===== src/rtl/m602_pulse_amp.sv =====
// Dual-channel one-shot pulse amplifier: a qualified falling edge on a trigger input produces
// a fixed-width registered pulse, followed by an optional lockout window.
module m602_pulse_amp #(
  parameter int unsigned PULSE_COUNT_H2 = 10,
  parameter int unsigned PULSE_COUNT_N2 = 10,
  parameter int unsigned RECOVERY_COUNT = 5
) (
  input  logic clk,
  input  logic reset_n,
  input  logic D2,
  input  logic E2,
  output logic H2,
  output logic J2,
  input  logic K2,
  input  logic L2,
  output logic N2,
  output logic P2
);

  typedef enum logic [1:0] {
    StIdle,
    StPulse,
    StRecover
  } state_e;

  logic [1:0] trig_in;
  logic [1:0] cond_in;
  logic [1:0] pulse_out;

  assign trig_in = {K2, D2};
  assign cond_in = {L2, E2};

  for (genvar g = 0; g < 2; g++) begin : g_chan
    localparam int unsigned PulseCount = (g == 0) ? PULSE_COUNT_H2 : PULSE_COUNT_N2;
    localparam logic [15:0] PulseLoad  = 16'(PulseCount - 1);
    // Only used when RECOVERY_COUNT > 0, so the wrap at zero is never loaded.
    localparam logic [15:0] RecLoad    = 16'(RECOVERY_COUNT - 1);

    state_e      state_q;
    logic [15:0] cnt_q;
    logic        prev_q;
    logic        pulse_q;
    logic        fire;

    assign fire = prev_q & ~trig_in[g] & cond_in[g];

    always_ff @(posedge clk or negedge reset_n) begin
      if (!reset_n) begin
        state_q <= StIdle;
        cnt_q   <= '0;
        prev_q  <= 1'b0;
        pulse_q <= 1'b0;
      end else begin
        prev_q <= trig_in[g];
        unique case (state_q)
          StIdle: begin
            if (fire) begin
              state_q <= StPulse;
              cnt_q   <= PulseLoad;
              pulse_q <= 1'b1;
            end
          end
          StPulse: begin
            if (cnt_q == '0) begin
              pulse_q <= 1'b0;
              if (RECOVERY_COUNT > 0) begin
                state_q <= StRecover;
                cnt_q   <= RecLoad;
              end else begin
                state_q <= StIdle;
              end
            end else begin
              cnt_q <= cnt_q - 16'd1;
            end
          end
          StRecover: begin
            if (cnt_q == '0) begin
              state_q <= StIdle;
            end else begin
              cnt_q <= cnt_q - 16'd1;
            end
          end
          default: begin
            state_q <= StIdle;
            cnt_q   <= '0;
            pulse_q <= 1'b0;
          end
        endcase
      end
    end

    assign pulse_out[g] = pulse_q;
  end

  assign H2 = pulse_out[0];
  assign J2 = ~pulse_out[0];
  assign N2 = pulse_out[1];
  assign P2 = ~pulse_out[1];

endmodule


===== config.mk =====
export PLATFORM = ihp-sg13g2
export DESIGN_NAME = m602_pulse_amp
export DESIGN_NICKNAME = d
export VERILOG_FILES = /design/src/rtl/m602_pulse_amp.sv
export SDC_FILE = /design/constraint.sdc
export NUM_CORES = 1
export LEC_CHECK = 0
export BUFFER_PORTS_ARGS = -buffer_cell sg13g2_buf_2
export CELL_PAD_IN_SITES_DETAIL_PLACEMENT = 1
export CELL_PAD_IN_SITES_GLOBAL_PLACEMENT = 1
export CORE_MARGIN = 25
export CORE_UTILIZATION = 38
export CTS_CLUSTER_SIZE = 5
export DETAILED_ROUTE_END_ITERATION = 7
export GPL_TIMING_DRIVEN = 1
export PLACE_DENSITY_LB_ADDON = 0.1
export RECOVER_POWER = 50
export SLEW_MARGIN = 25
export SYNTH_ARGS = -nofsm -noshare
export SYNTH_HDL_FRONTEND = slang
export SYNTH_SLANG_ARGS = --single-unit

===== constraint.sdc =====
create_clock -name clk -period 1.9 [get_ports clk]
set_clock_uncertainty 0.05 [all_clocks]
set_input_delay 0.19 -clock clk [delete_from_list [all_inputs] [get_ports clk]]
set_output_delay 0.19 -clock clk [all_outputs]
set_load 0.02 [all_outputs]

# Word level (Yosys, flattened, before mapping)

Index checks and enable logic that the tools add are counted.

Bits in registers: 40
Output and inout port bits: 4
Input bits: 6
Word-level logic and storage cells: 64

Equal/unequal tests: 12
Add/sub/neg operators: 2
Multiplexer cells: 22
Reductions and logical operators: 10
Bitwise logic cells: 10

Operators with widths:

| cell                                                                  | number |
|---|---|
| 16-bit 2-to-1 mux                                                     | 6 |
| 16-bit case mux with 3 select lines                                   | 2 |
| 16-bit logical NOT                                                    | 2 |
| 16-bit by 1-bit subtractor with 16-bit output, second input constant  | 2 |
| 2-bit != test, second input constant                                  | 8 |
| 2-bit 2-to-1 mux                                                      | 6 |
| 2-bit case mux with 3 select lines                                    | 2 |
| 3-bit AND reduction                                                   | 4 |
| 1-bit NOT                                                             | 6 |
| 1-bit case mux with 3 select lines                                    | 2 |
| 1-bit AND                                                             | 4 |
| 2-bit by 1-bit equality test with 1-bit output, second input constant | 2 |
| 2-bit equality test, second input constant                            | 2 |
| 2-bit logical NOT                                                     | 2 |
| 1-bit 2-to-1 mux                                                      | 4 |
| 2-bit AND reduction                                                   | 2 |

# Logic depth before layout (Yosys ltp)

Gate-level depths: netlist of run 1.

Depth in word-level cells: 5
Mapped depth: 7
Gate-level depth less buffers: 5

# Worst setup path before layout of run 1

Ideal clock, no wire load.

Kind: reg2reg
From: register g_chan[0].cnt_q[3]
To: register g_chan[0].cnt_q[14]
Stages on the path, launching flop included: 6
Path slack: 0.719 ns
Library setup time: 0.117 ns
Arrival: 1.014 ns
Buffers on the path: 0
Period minus slack after synthesis: 1.181 ns
Required time: 1.733 ns
Cells stage by stage: dfrbpq_1 nor4_2 nand4_1 or3_1 nor3_2 a21o_1

Longest elaborated chain between the ends: 3
Elaborated cells between the ends (all ways): 7
Classes of those cells: 1 x add/sub; 1 x eq/ne; 3 x mux; 2 x reduce/logical

Ends and longest elaborated chain:

| item                                                                                       | RTL line | text |
|---|---|---|
| start: declaration                                                                         | 40       | `logic [15:0] cnt_q;` |
| start signal: assignment                                                                   | 59       | `cnt_q <= PulseLoad;` |
| start signal: assignment                                                                   | 68       | `cnt_q <= RecLoad;` |
| start signal: assignment                                                                   | 73       | `cnt_q <= cnt_q - 16'd1;` |
| 16-bit by 1-bit subtractor with 16-bit output / 16-bit logical NOT (equally long branches) | -        |  |
| 16-bit 2-to-1 mux (tied with other cells)                                                  | 77       | `if (cnt_q == '0) begin` |
| 16-bit case mux with 3 select lines / 2-bit AND reduction (equally long branches)          | -        |  |

Several ways; a longest one is shown, not always the timed one. The select of a mux whose other input is x is not followed.
A chain may end at the register's enable or synchronous reset.

# Worst setup path in the final report of run 1

From: register g_chan[0].cnt_q[3]
To: register g_chan[0].cnt_q[15]

Same word-level chain as after synthesis.

==> results.tsv, run 1 <==
stage	metric	value	unit
drt	route.detailed.drc	0	
yosys	ys.flop_type	dfrbpq_1	
drt	routedLengthmetal2	4630	um
yosys	synth_area	0.00416	mm^2
drt	drt-total-wl	7960	um
yosys	synth_warnings	1	
yosys	synth_fp_nets	281	
worst_setup_path	required	1.95	ns
floorplan	die_w	155	um
power	switching_share	0.338	
worst_setup_path	critical_path_class	reg2reg	
global_route	grt_usage	0.0482	
floorplan	die_y	155	um
worst_setup_path	r2r_setup_slack	0.44	ns
worst_setup_path	critPathCapture	g_chan[0].cnt_q[15]	
global_route	grt_pass1_vias	2060	
final_layout	nets	305	
global_route	antenna_found_initial	0	
floorplan	io_pins	10	
clock_network	cts_tree	done	
yosys	syn_avg_cell_area	15.1	um^2
sta	tightest_slew	0.373	ns
floorplan	initial_utilization	0.391	
yosys	synth-seq-area-share	0.471	
sta	report.final.slew_viol_count	0	
clock_network	clock_latency	0.22	ns
job	drv_cap	0	
power	power.share.clock	0.115	
clock_network	clk_pin_slew	0.05	ns
worst_setup_path	crit_path_end_kind	register	
global_route	grt_max_degree	9	
worst_setup_path	reg2reg_from	g_chan[0].cnt_q[3]	
power	p_int	0.00212	W
floorplan	die-area	0.0239	mm^2
clock_network	clock_sinks	40	
drt	routed.top_layer	Metal4	
worst_setup_path	cpPeakStageDelay	0.37	ns
status	status	complete, no violations	
sta	timing.setup.tns	0	ns
sta	max_freq	0.684	GHz
final_layout	diodes	0	
power	p_seq_frac	0.535	
worst_setup_path	rr_worst_depth	5	
sta	drv_fanout	0	
placement	portBuffers	9	
sta	final_hold_viol_count	0	
yosys	ys_seq_elements	40	
final_layout	area_growth	6.11	%
worst_setup_path	cp.arrival	1.51	ns
clock_network	numCtsBuffers	9	
placement	gp_congestion	0.462	
drt	vias_per_cell	6.77	
power	ir_drop	3.71	mV
worst_setup_path	r2r_end	g_chan[0].cnt_q[15]	
power	power_density	726	mW/mm^2
worst_setup_path	path_depth	5	
floorplan	taps	0	
drt	drtPass1Iterations	4	
worst_setup_path	start_kind	register	
clock_network	cts_buffer_depth	2	
power	p_sw	0.00108	W
clock_network	cts-resized-gates	0	
drt	wl_metal3	3140	um
sta	period_share	0.770	
sta	grt_setup_unrepaired	no	
global_route	grt_pass1_wl	13100	um
yosys	synth_cell_types	30	
worst_setup_path	crit_start	g_chan[0].cnt_q[3]	
final_layout	nFillCells	754	
yosys	synthCells	275	
power	power	0.00320	W
clock_network	cts-htree-levels	3	
drt	dr_wl_metal4	190	um
worst_setup_path	cp_num_buf_inv	0	
power	power_frac_comb	0.351	
sta	slew_headroom	0.851	
worst_setup_path	critPathTopFamily	simple AND/OR/NAND/NOR gates	
floorplan	rows	27	
placement	place_hpwl	5900	um
sta	fin_crit	1.46	ns
floorplan	coreArea	0.0106	mm^2
sta	setup_viol	0	
worst_setup_path	critPathMaxFanout	6	
min_path	hold_class	in2async	
power	leakagePower	379	nW
drt	dr_total_vias	2010	
worst_setup_path	worst_path_max_delay_cell	nand4_1	
final_layout	layout-drive-gt1-share	0.0842	
clock_network	cts-root-buf	buf_4	
drt	ant_nets	0	
worst_setup_path	cp_cell_sequence	nor4_2 -> nand4_1 -> or3_1 -> o21ai_1 -> a21oi_1	
drt	post_drt_wl_per_cell	26.8	um
drt	dr.first_iter.drc_count	152	
global_route	overflow	0	
flip-flops by register name, summed over array words and instances (netlist names):
signal / count
g_chan.cnt_q: 32
g_chan.state_q: 4
g_chan.prev_q: 2
H2: 1
N2: 1
area by class of cell:
cell class / instances / area (um^2) / share of cell area
multi-input cells: 208 / 2030 / 0.460
flip-flops and latches: 40 / 1960 / 0.444
repair buffers: 23 / 200 / 0.0452
clock buffers: 9 / 131 / 0.0296
inverters: 17 / 92.5 / 0.0210
cells by family (layout without fill, tap and decap cells):
kind of cell | count (synthesis) | count (layout) | synth area share
and+or+nand+nor | 117 | 117 | 0.270
buffers and inverters | 27 | 49 | 0.0406
DFF | 40 | 40 | 0.471
muxes | 2 | 2 | 0.00872
AOI/OAI and AO/OA | 87 | 87 | 0.203
xor gates and xnor gates | 2 | 2 | 0.00698
cell usage after synthesis, types with 2 or more instances:
cell type,instances,area (um^2)
a21o_1,10,127
o21ai_1,43,390
or4_1,2,29.0
nor3_2,3,49.0
a21oi_1,28,254
nand3_1,12,109
nor4_2,3,65.3
nand3b_1,6,76.2
dfrbpq_1,40,1960
or2_1,4,36.3
or3_1,3,38.1
nand4_1,6,65.3
nor2_1,23,167
xnor2_1,2,29.0
inv_1,17,92.5
nand2b_1,7,63.5
nor3_1,5,45.4
nor2b_1,6,54.4
nand2_1,20,145
and2_1,8,72.6
buf_2,2,18.1
and3_1,2,25.4
a221oi_1,2,29.0
nor4_1,4,43.5
mux2_1,2,36.3
buf_1,8,58.1
a22oi_1,4,43.4
power by group through the flow:
stage / clock (W) / sequential (W) / combinational (W)
finish: 0.000367 / 0.00171 / 0.00112
global route: 0.000422 / 0.00174 / 0.00128
CTS: 0.000387 / 0.00171 / 0.00113
detailed placement: 0 / 0.00173 / 0.00113
global placement: 0 / 0.00172 / 0.00112
floorplan: 0 / 0.00168 / 0.000839
worst min path at each step:
stage,startpoint,to,slack (ns)
2_1_floorplan,D2,g_chan[0].prev_q,0.17
3_3_place_gp,g_chan[1].cnt_q[15],g_chan[1].cnt_q[15],0.23
3_5_place_dp,g_chan[1].cnt_q[15],g_chan[1].cnt_q[15],0.23
4_1_cts,reset_n,g_chan[0].cnt_q[11],0.15
5_1_grt,reset_n,g_chan[0].cnt_q[11],0.24
6_report,reset_n,g_chan[0].cnt_q[11],0.22
layer usage:
layer   GRT usage  vias up
Metal1          -     1050
Metal3     0.0632       33
Metal2      0.139      927
Metal5          0        -
Metal4          0        0
layout by cell type (no fill, tap or decap), drive strengths merged, types with 3 or more instances in the layout:
cell type | Yosys | final
o21ai | 43 | 43
dfrbpq | 40 | 40
buf | 10 | 30
a21oi | 28 | 28
nor2 | 23 | 23
nand2 | 21 | 21
inv | 17 | 17
nand3 | 12 | 12
a21o | 10 | 10
and2 | 8 | 8
nor3 | 8 | 8
nand2b | 7 | 7
nor2b | 7 | 7
nor4 | 7 | 7
nand3b | 6 | 6
nand4 | 6 | 6
or2 | 4 | 4
a22oi | 4 | 4
or3 | 3 | 3
what timing repair did:
| item | in CTS | in global routing |
|---|---|---|
| hold buffers | 2 | 0 |
| hold endpoints to repair | 2 | 0 |
| setup buffers | 0 | 0 |
stage by stage:
step	utilization	instances	setup slack, ns	hold slack (ns)	area (um^2)
finish	0.415	297	0.438	0.216	4410
global route	0.415	297	0.315	0.239	4410
CTS	0.416	297	0.418	0.145	4420
detailed placement	0.400	286	0.441	0.234	4250
global placement	0.400	286	0.443	0.230	4250
floorplan	-	275	0.719	0.172	4160
Note: power is estimated with default switching activity, not from simulation.
==> inputs of run 2 (changes only) <==
Settings changed: ABC_AREA set to 1.
Clock period 1.9 ns to 1.2 ns, I/O delays scaled along.
==> results.tsv, run 2 <==
stage	metric	value	unit
power	leakagePower	286	nW
drt	vias_per_cell	5.15	
sta	slew_headroom	0.904	
yosys	synth_cell_types	20	
worst_setup_path	cpMostUsedCell	buf_1	
yosys	ys.flop_type	dfrbpq_1	
min_path	hold_end	g_chan[1].state_q[0]	
drt	dr.first_iter.drc_count	77	
sta	setup_slack	-0.603	ns
floorplan	rows	26	
sta	max_freq	0.555	GHz
global_route	grt_pass1_vias	2171	
yosys	yosys-top-cells-area	dfrbpq_1 51%, o21ai_1 9.9%, inv_1 6.8%	
sta	final_hold_viol_count	0	
sta	grt_setup_unrepaired	yes	
sta	report.final.slew_viol_count	0	
global_route	antenna_found_initial	0	
clock_network	clk_pin_slew	0.05	ns
final_layout	regMostFlops	g_chan.cnt_q	
clock_network	numCtsBuffers	9	
yosys	synth.most_common_cell	inv_1	
floorplan	die_y	151	um
drt	drt-total-wl	7270	um
min_path	hold_class	in2reg	
floorplan	taps	0	
sta	tightest_slew	0.240	ns
yosys	synth_top_area_frac	0.508	
worst_setup_path	required	1.27	ns
final_layout	reg_top3	g_chan.cnt_q (32), g_chan.state_q (4), g_chan.prev_q (2)	
sta	period_share	1.50	
placement	place_hpwl	4650	um
final_layout	mostFrequentLayoutCell	buf_1	
drt	post_drt_wl_per_cell	19.1	um
clock_network	clock_sinks	40	
worst_setup_path	critPathMaxFanout	3	
worst_setup_path	critical_path_class	reg2reg	
drt	route.detailed.drc	0	
job	drv_cap	0	
sta	fin_crit	1.80	ns
drt	dr_total_vias	1957	
min_path	hold_path_depth	4	
clock_network	cts_buffer_depth	2	
worst_setup_path	cp_num_buf_inv	16	
global_route	grt_usage	0.0480	
worst_setup_path	cp_cell_sequence	nor2_2 -> buf_1 -> buf_1 -> buf_1 -> buf_1 -> buf_1 -> buf_1 -> buf_1 -> buf_1 -> buf_1 -> buf_1 -> buf_1 -> buf_1 -> buf_1 -> buf_1 -> buf_1 -> buf_1 -> a21oi_1 -> nand2b_1 -> nand2_1 -> a21oi_2	
worst_setup_path	path_depth	21	
final_layout	nets	381	
yosys	synth_warnings	1	
power	power_density	474	mW/mm^2
final_layout	largest_register_ffs	32	
floorplan	die_w	151	um
clock_network	cts_tree	done	
sta	drv_fanout	0	
clock_network	clock_latency	0.23	ns
worst_setup_path	rr_worst_depth	21	
worst_setup_path	r2r_setup_slack	-0.60	ns
placement	portBuffers	9	
placement	gp_congestion	0.464	
power	power	0.00237	W
global_route	grt_max_degree	9	
min_path	hp-start	L2	
drt	ant_nets	0	
yosys	ys_top_cells_by_count	48 x inv_1, 42 x o21ai_1, 40 x dfrbpq_1, 30 x nand2_1, 18 x nor2_1	
worst_setup_path	cp.arrival	1.87	ns
global_route	overflow	0	
yosys	synth_fp_nets	256	
placement	dpl.cell_count	318	
clock_network	cts-root-buf	buf_4	
drt	drtPass1Iterations	4	
floorplan	io_pins	10	
worst_setup_path	critPathTopFamily	buffers and inverters	
worst_setup_path	crit_path_end_kind	register	
worst_setup_path	reg2reg_from	g_chan[1].cnt_q[0]	
yosys	synth_area_leader_cell	dfrbpq_1	
floorplan	coreArea	0.00981	mm^2
yosys	ys_seq_elements	40	
yosys	synth_area	0.00386	mm^2
clock_network	cts-htree-levels	3	
final_layout	diodes	0	
global_route	grt_pass1_wl	12300	um
final_layout	layout-drive-gt1-share	0.189	
sta	setup_viol	38	
worst_setup_path	cpPeakStageDelay	0.19	ns
final_layout	area_growth	30.0	%
worst_setup_path	worst_path_max_delay_cell	dfrbpq_2	
yosys	syn_avg_cell_area	15.4	um^2
power	ir_drop	4.42	mV
worst_setup_path	start_kind	register	
floorplan	initial_utilization	0.393	
floorplan	die-area	0.0227	mm^2
status	status	complete, but fails checks	
final_layout	fin_cells	380	
yosys	synthCells	250	
yosys	synth-seq-area-share	0.508	
final_layout	mostFrequentLayoutCells	99 x buf_1, 48 x inv_1, 42 x o21ai_1	
worst_setup_path	r2r_end	g_chan[1].cnt_q[3]	
status	violations	negative setup slack	
[run 2: cell count changes after synthesis, sizes merged, moves of 5 or more]
cell / previous run / this run
inv: 17 / 48
a21oi: 28 / 10
xnor2: 2 / 12
nand4: 6 / 0
nand2: 21 / 30
a21o: 10 / 2
nor4: 7 / 0
nor2b: 7 / 2
[run 2: tightest hold or removal path, cell delays in order]
cell and delay (ns):
buf_2 0.06, nand3b_1 0.05, nand2b_1 0.09, nand2_2 0.05
[run 2: cells by family (layout without fill, tap and decap cells)]
| family | after synthesis | count (layout) | share of synthesized area |
|---|---|---|---|
| AO/OA/AOI/OAI | 56 | 56 | 0.135 |
| AND/OR/NAND/NOR | 88 | 88 | 0.201 |
| XOR/XNOR | 12 | 12 | 0.0452 |
| flip-flops | 40 | 40 | 0.508 |
| buffers and inverters | 54 | 184 | 0.111 |
[run 2: worst max path at each step]
stage | start | to | slack (ns)
2_1_floorplan | g_chan[1].cnt_q[0] | g_chan[1].cnt_q[14] | -0.62
3_3_place_gp | g_chan[1].cnt_q[0] | g_chan[1].cnt_q[0] | -0.46
3_5_place_dp | g_chan[1].cnt_q[0] | g_chan[1].cnt_q[0] | -0.46
4_1_cts | g_chan[1].cnt_q[0] | g_chan[1].cnt_q[14] | -0.46
5_1_grt | g_chan[1].cnt_q[0] | g_chan[1].cnt_q[3] | -0.80
6_report | g_chan[1].cnt_q[0] | g_chan[1].cnt_q[3] | -0.60
[run 2: final cells by class]
cell class                      instances  area [um^2]
Clock buffer                           16          181
Multi-Input combinational cell        156         1560
Inverter                               48          261
Fill cell                             728         4800
Timing Repair Buffer                  120         1040
Sequential cell                        40         1970
[run 2: report_power, final]
| group | total (W) | internal [W] | switching, W |
|---|---|---|---|
| combinational | 0.0000341 | 0.0000132 | 0.0000209 |
| clock | 0.000671 | 0.000341 | 0.000330 |
| sequential | 0.00167 | 0.00167 | 0.000000494 |
[run 2: layer usage]
layer   GRT usage  wire (um)
Metal5          0          0
Metal3     0.0763       3240
Metal4          0         67
Metal2      0.121       3960
[run 2: stage by stage]
| stage | instance area, um^2 | utilization | setup TNS, ns | setup slack, ns | hold WS, ns |
|---|---|---|---|---|---|
| floorplan | 3870 | - | -21.57 | -0.622 | 0.102 |
| global placement | 4320 | 0.441 | -13.64 | -0.462 | 0.167 |
| detailed placement | 4320 | 0.441 | -15.49 | -0.460 | 0.167 |
| CTS | 4890 | 0.498 | -16.26 | -0.464 | 0.0811 |
| global route | 5010 | 0.511 | -24.32 | -0.802 | 0.108 |
| finish | 5010 | 0.511 | -16.47 | -0.603 | 0.120 |
[run 2: timing repair]
action,in CTS,in global routing
setup buffers,33,17
endpoints found under the setup margin,38,38
resized for setup,23,13
hold buffers,2,0
endpoints found under the hold margin,2,0
pin swaps,4,6
==> inputs of run 3 (changes only) <==
==> constraint.sdc (replaced) <==
create_clock -name clk -period 1.2 [get_ports clk]
set_clock_uncertainty 0.05 [all_clocks]
set_input_delay 0 -clock clk [delete_from_list [all_inputs] [get_ports clk]]
set_output_delay 0 -clock clk [all_outputs]
set_load 0.02 [all_outputs]
==> results.tsv, run 3 (synthesis results as in run 2) <==
stage	metric	value	unit
status	status	complete, but fails checks	
status	violations	negative setup slack	
final_layout	fin_cells	378	
floorplan	initial_utilization	0.393	
final_layout	diodes	0	
drt	drt-total-wl	7050	um
floorplan	die-area	0.0227	mm^2
drt	drtPass1Iterations	3	
clock_network	cts-htree-levels	3	
job	drv_cap	0	
global_route	antenna_found_initial	0	
drt	dr.first_iter.drc_count	84	
global_route	grt_usage	0.0463	
drt	routedLengthmetal2	3850	um
min_path	hold_class	in2reg	
floorplan	die_w	151	um
worst_setup_path	crit_path_end_kind	register	
sta	report.final.slew_viol_count	0	
power	ir_drop	4.96	mV
drt	dr_total_vias	1898	
worst_setup_path	cp.arrival	1.82	ns
placement	gp_congestion	0.464	
drt	wl_metal3	3200	um
clock_network	cts_tree	done	
drt	routed.top_layer	Metal4	
power	power	0.00236	W
final_layout	area_growth	30.0	%
clock_network	cts-root-buf	buf_4	
sta	slew_headroom	0.905	
power	power_frac_comb	0.017	
placement	portBuffers	9	
final_layout	nets	381	
final_layout	reg_top3	g_chan.cnt_q (32), g_chan.state_q (4), g_chan.prev_q (2)	
sta	final_hold_viol_count	0	
power	switching_share	0.147	
drt	ant_nets	0	
global_route	grt_pass1_vias	2087	
placement	dpl.cell_count	318	
power	p_int	0.00201	W
power	power_density	470	mW/mm^2
drt	post_drt_wl_per_cell	18.7	um
sta	drv_fanout	0	
clock_network	clock_latency	0.23	ns
global_route	grt_pass1_wl	11900	um
power	p_sw	0.000347	W
global_route	overflow	0	
sta	max_freq	0.571	GHz
sta	fin_crit	1.75	ns
placement	place_hpwl	4740	um
power	leakagePower	287	nW
final_layout	mostFrequentLayoutCell	buf_1	
sta	setup_slack	-0.551	ns
floorplan	io_pins	10	
worst_setup_path	required	1.27	ns
sta	setup_viol	38	
sta	tightest_slew	0.237	ns
floorplan	taps	0	
clock_network	cts_buffer_depth	2	
final_layout	regMostFlops	g_chan.cnt_q	
worst_setup_path	critPathMaxFanout	3	
worst_setup_path	critical_path_class	reg2reg	
drt	route.detailed.drc	0	
final_layout	largest_register_ffs	32	
final_layout	mostFrequentLayoutCells	100 x buf_1, 48 x inv_1, 42 x o21ai_1	
drt	vias_per_cell	5.02	
global_route	grt_max_degree	9	
placement	post-place-ws	-0.459	ns
power	p_seq_frac	0.709	
floorplan	rows	26	
worst_setup_path	start_kind	register	
clock_network	clock_sinks	40	
floorplan	die_y	151	um
sta	grt_setup_unrepaired	yes	
floorplan	coreArea	0.00981	mm^2
drt	dr_wl_metal4	3	um
final_layout	layout-drive-gt1-share	0.177	
sta	period_share	1.46	
clock_network	clk_pin_slew	0.04	ns
clock_network	numCtsBuffers	9	
power	power.share.clock	0.274	
==> run 3: cell count changes in the layout (fill, tap and decap cells not counted), sizes merged <==
cell         change
buf              -5
dlygate4sd3      +3
==> run 3: path summary, 6_finish.rpt <==
check / from / endpoint / slack (ns) / cells past startpoint
max: g_chan[1].cnt_q[1] / g_chan[1].cnt_q[3] / -0.55 / 20
min: K2 / g_chan[1].prev_q / 0.18 / 2
max reg2reg: g_chan[1].cnt_q[1] / g_chan[1].cnt_q[3] / -0.55 / 20
min reg2reg: g_chan[1].cnt_q[15] / g_chan[1].cnt_q[15] / 0.23 / 2
max in group asynchronous: reset_n / N2 / 0.31 / 4
min in group asynchronous: reset_n / g_chan[0].cnt_q[5] / 0.40 / 2
==> run 3: power by group through the flow <==
stage / Combinational, W / Sequential [W] / Clock (W)
final: 0.0000397 / 0.00167 / 0.000647
after global routing: 0.0000444 / 0.00167 / 0.000744
after CTS: 0.0000419 / 0.00167 / 0.000682
after detailed placement: 0.0000319 / 0.00169 / 0
after global placement: 0.0000315 / 0.00169 / 0
after floorplan: 0.00000273 / 0.00169 / 0
==> run 3: timing repair <==
item	CTS	global route
hold endpoints to repair	6	0
gates resized for setup	24	11
pin swaps	3	9
endpoints found under the setup margin	38	38
setup buffers	27	18
hold buffers	5	0
==> run 3: layout make-up <==
cell class	instances	area, um^2
flip-flops and latches	40	1970
fillers	719	4800
inverters	48	261
repair buffers	120	1060
multi-input cells	156	1560
clock buffers	14	167
==> run 3: routing by layer <==
metal   global-route usage  vias up
Metal4                   0        0
Metal3              0.0772        2
Metal1                   -     1075
Metal5                   0        -
Metal2               0.112      821
==> run 3: worst max-delay path: stages, from the launching register on <==
cell and delay, ns:
dfrbpq_2 0.19, nor2_2 0.06, buf_1 0.08, buf_1 0.07
buf_1 0.07, buf_1 0.08, buf_1 0.07, buf_1 0.07
buf_1 0.07, buf_1 0.07, buf_1 0.07, buf_1 0.06
buf_1 0.06, buf_1 0.06, buf_1 0.06, buf_1 0.06
buf_1 0.10, a21oi_1 0.08, nand2b_1 0.11, nand2_1 0.06
a21oi_2 0.05
==> run 3: per-stage QoR <==
step	TNS (ns)	area, um^2	hold WS [ns]	util
after floorplan	-21.57	3870	-0.0178	-
after global placement	-13.65	4320	0.0473	0.440
after detailed placement	-15.40	4320	0.0479	0.440
after CTS	-16.04	4880	0.172	0.497
after global routing	-23.78	5020	0.158	0.511
final	-16.51	5020	0.184	0.511
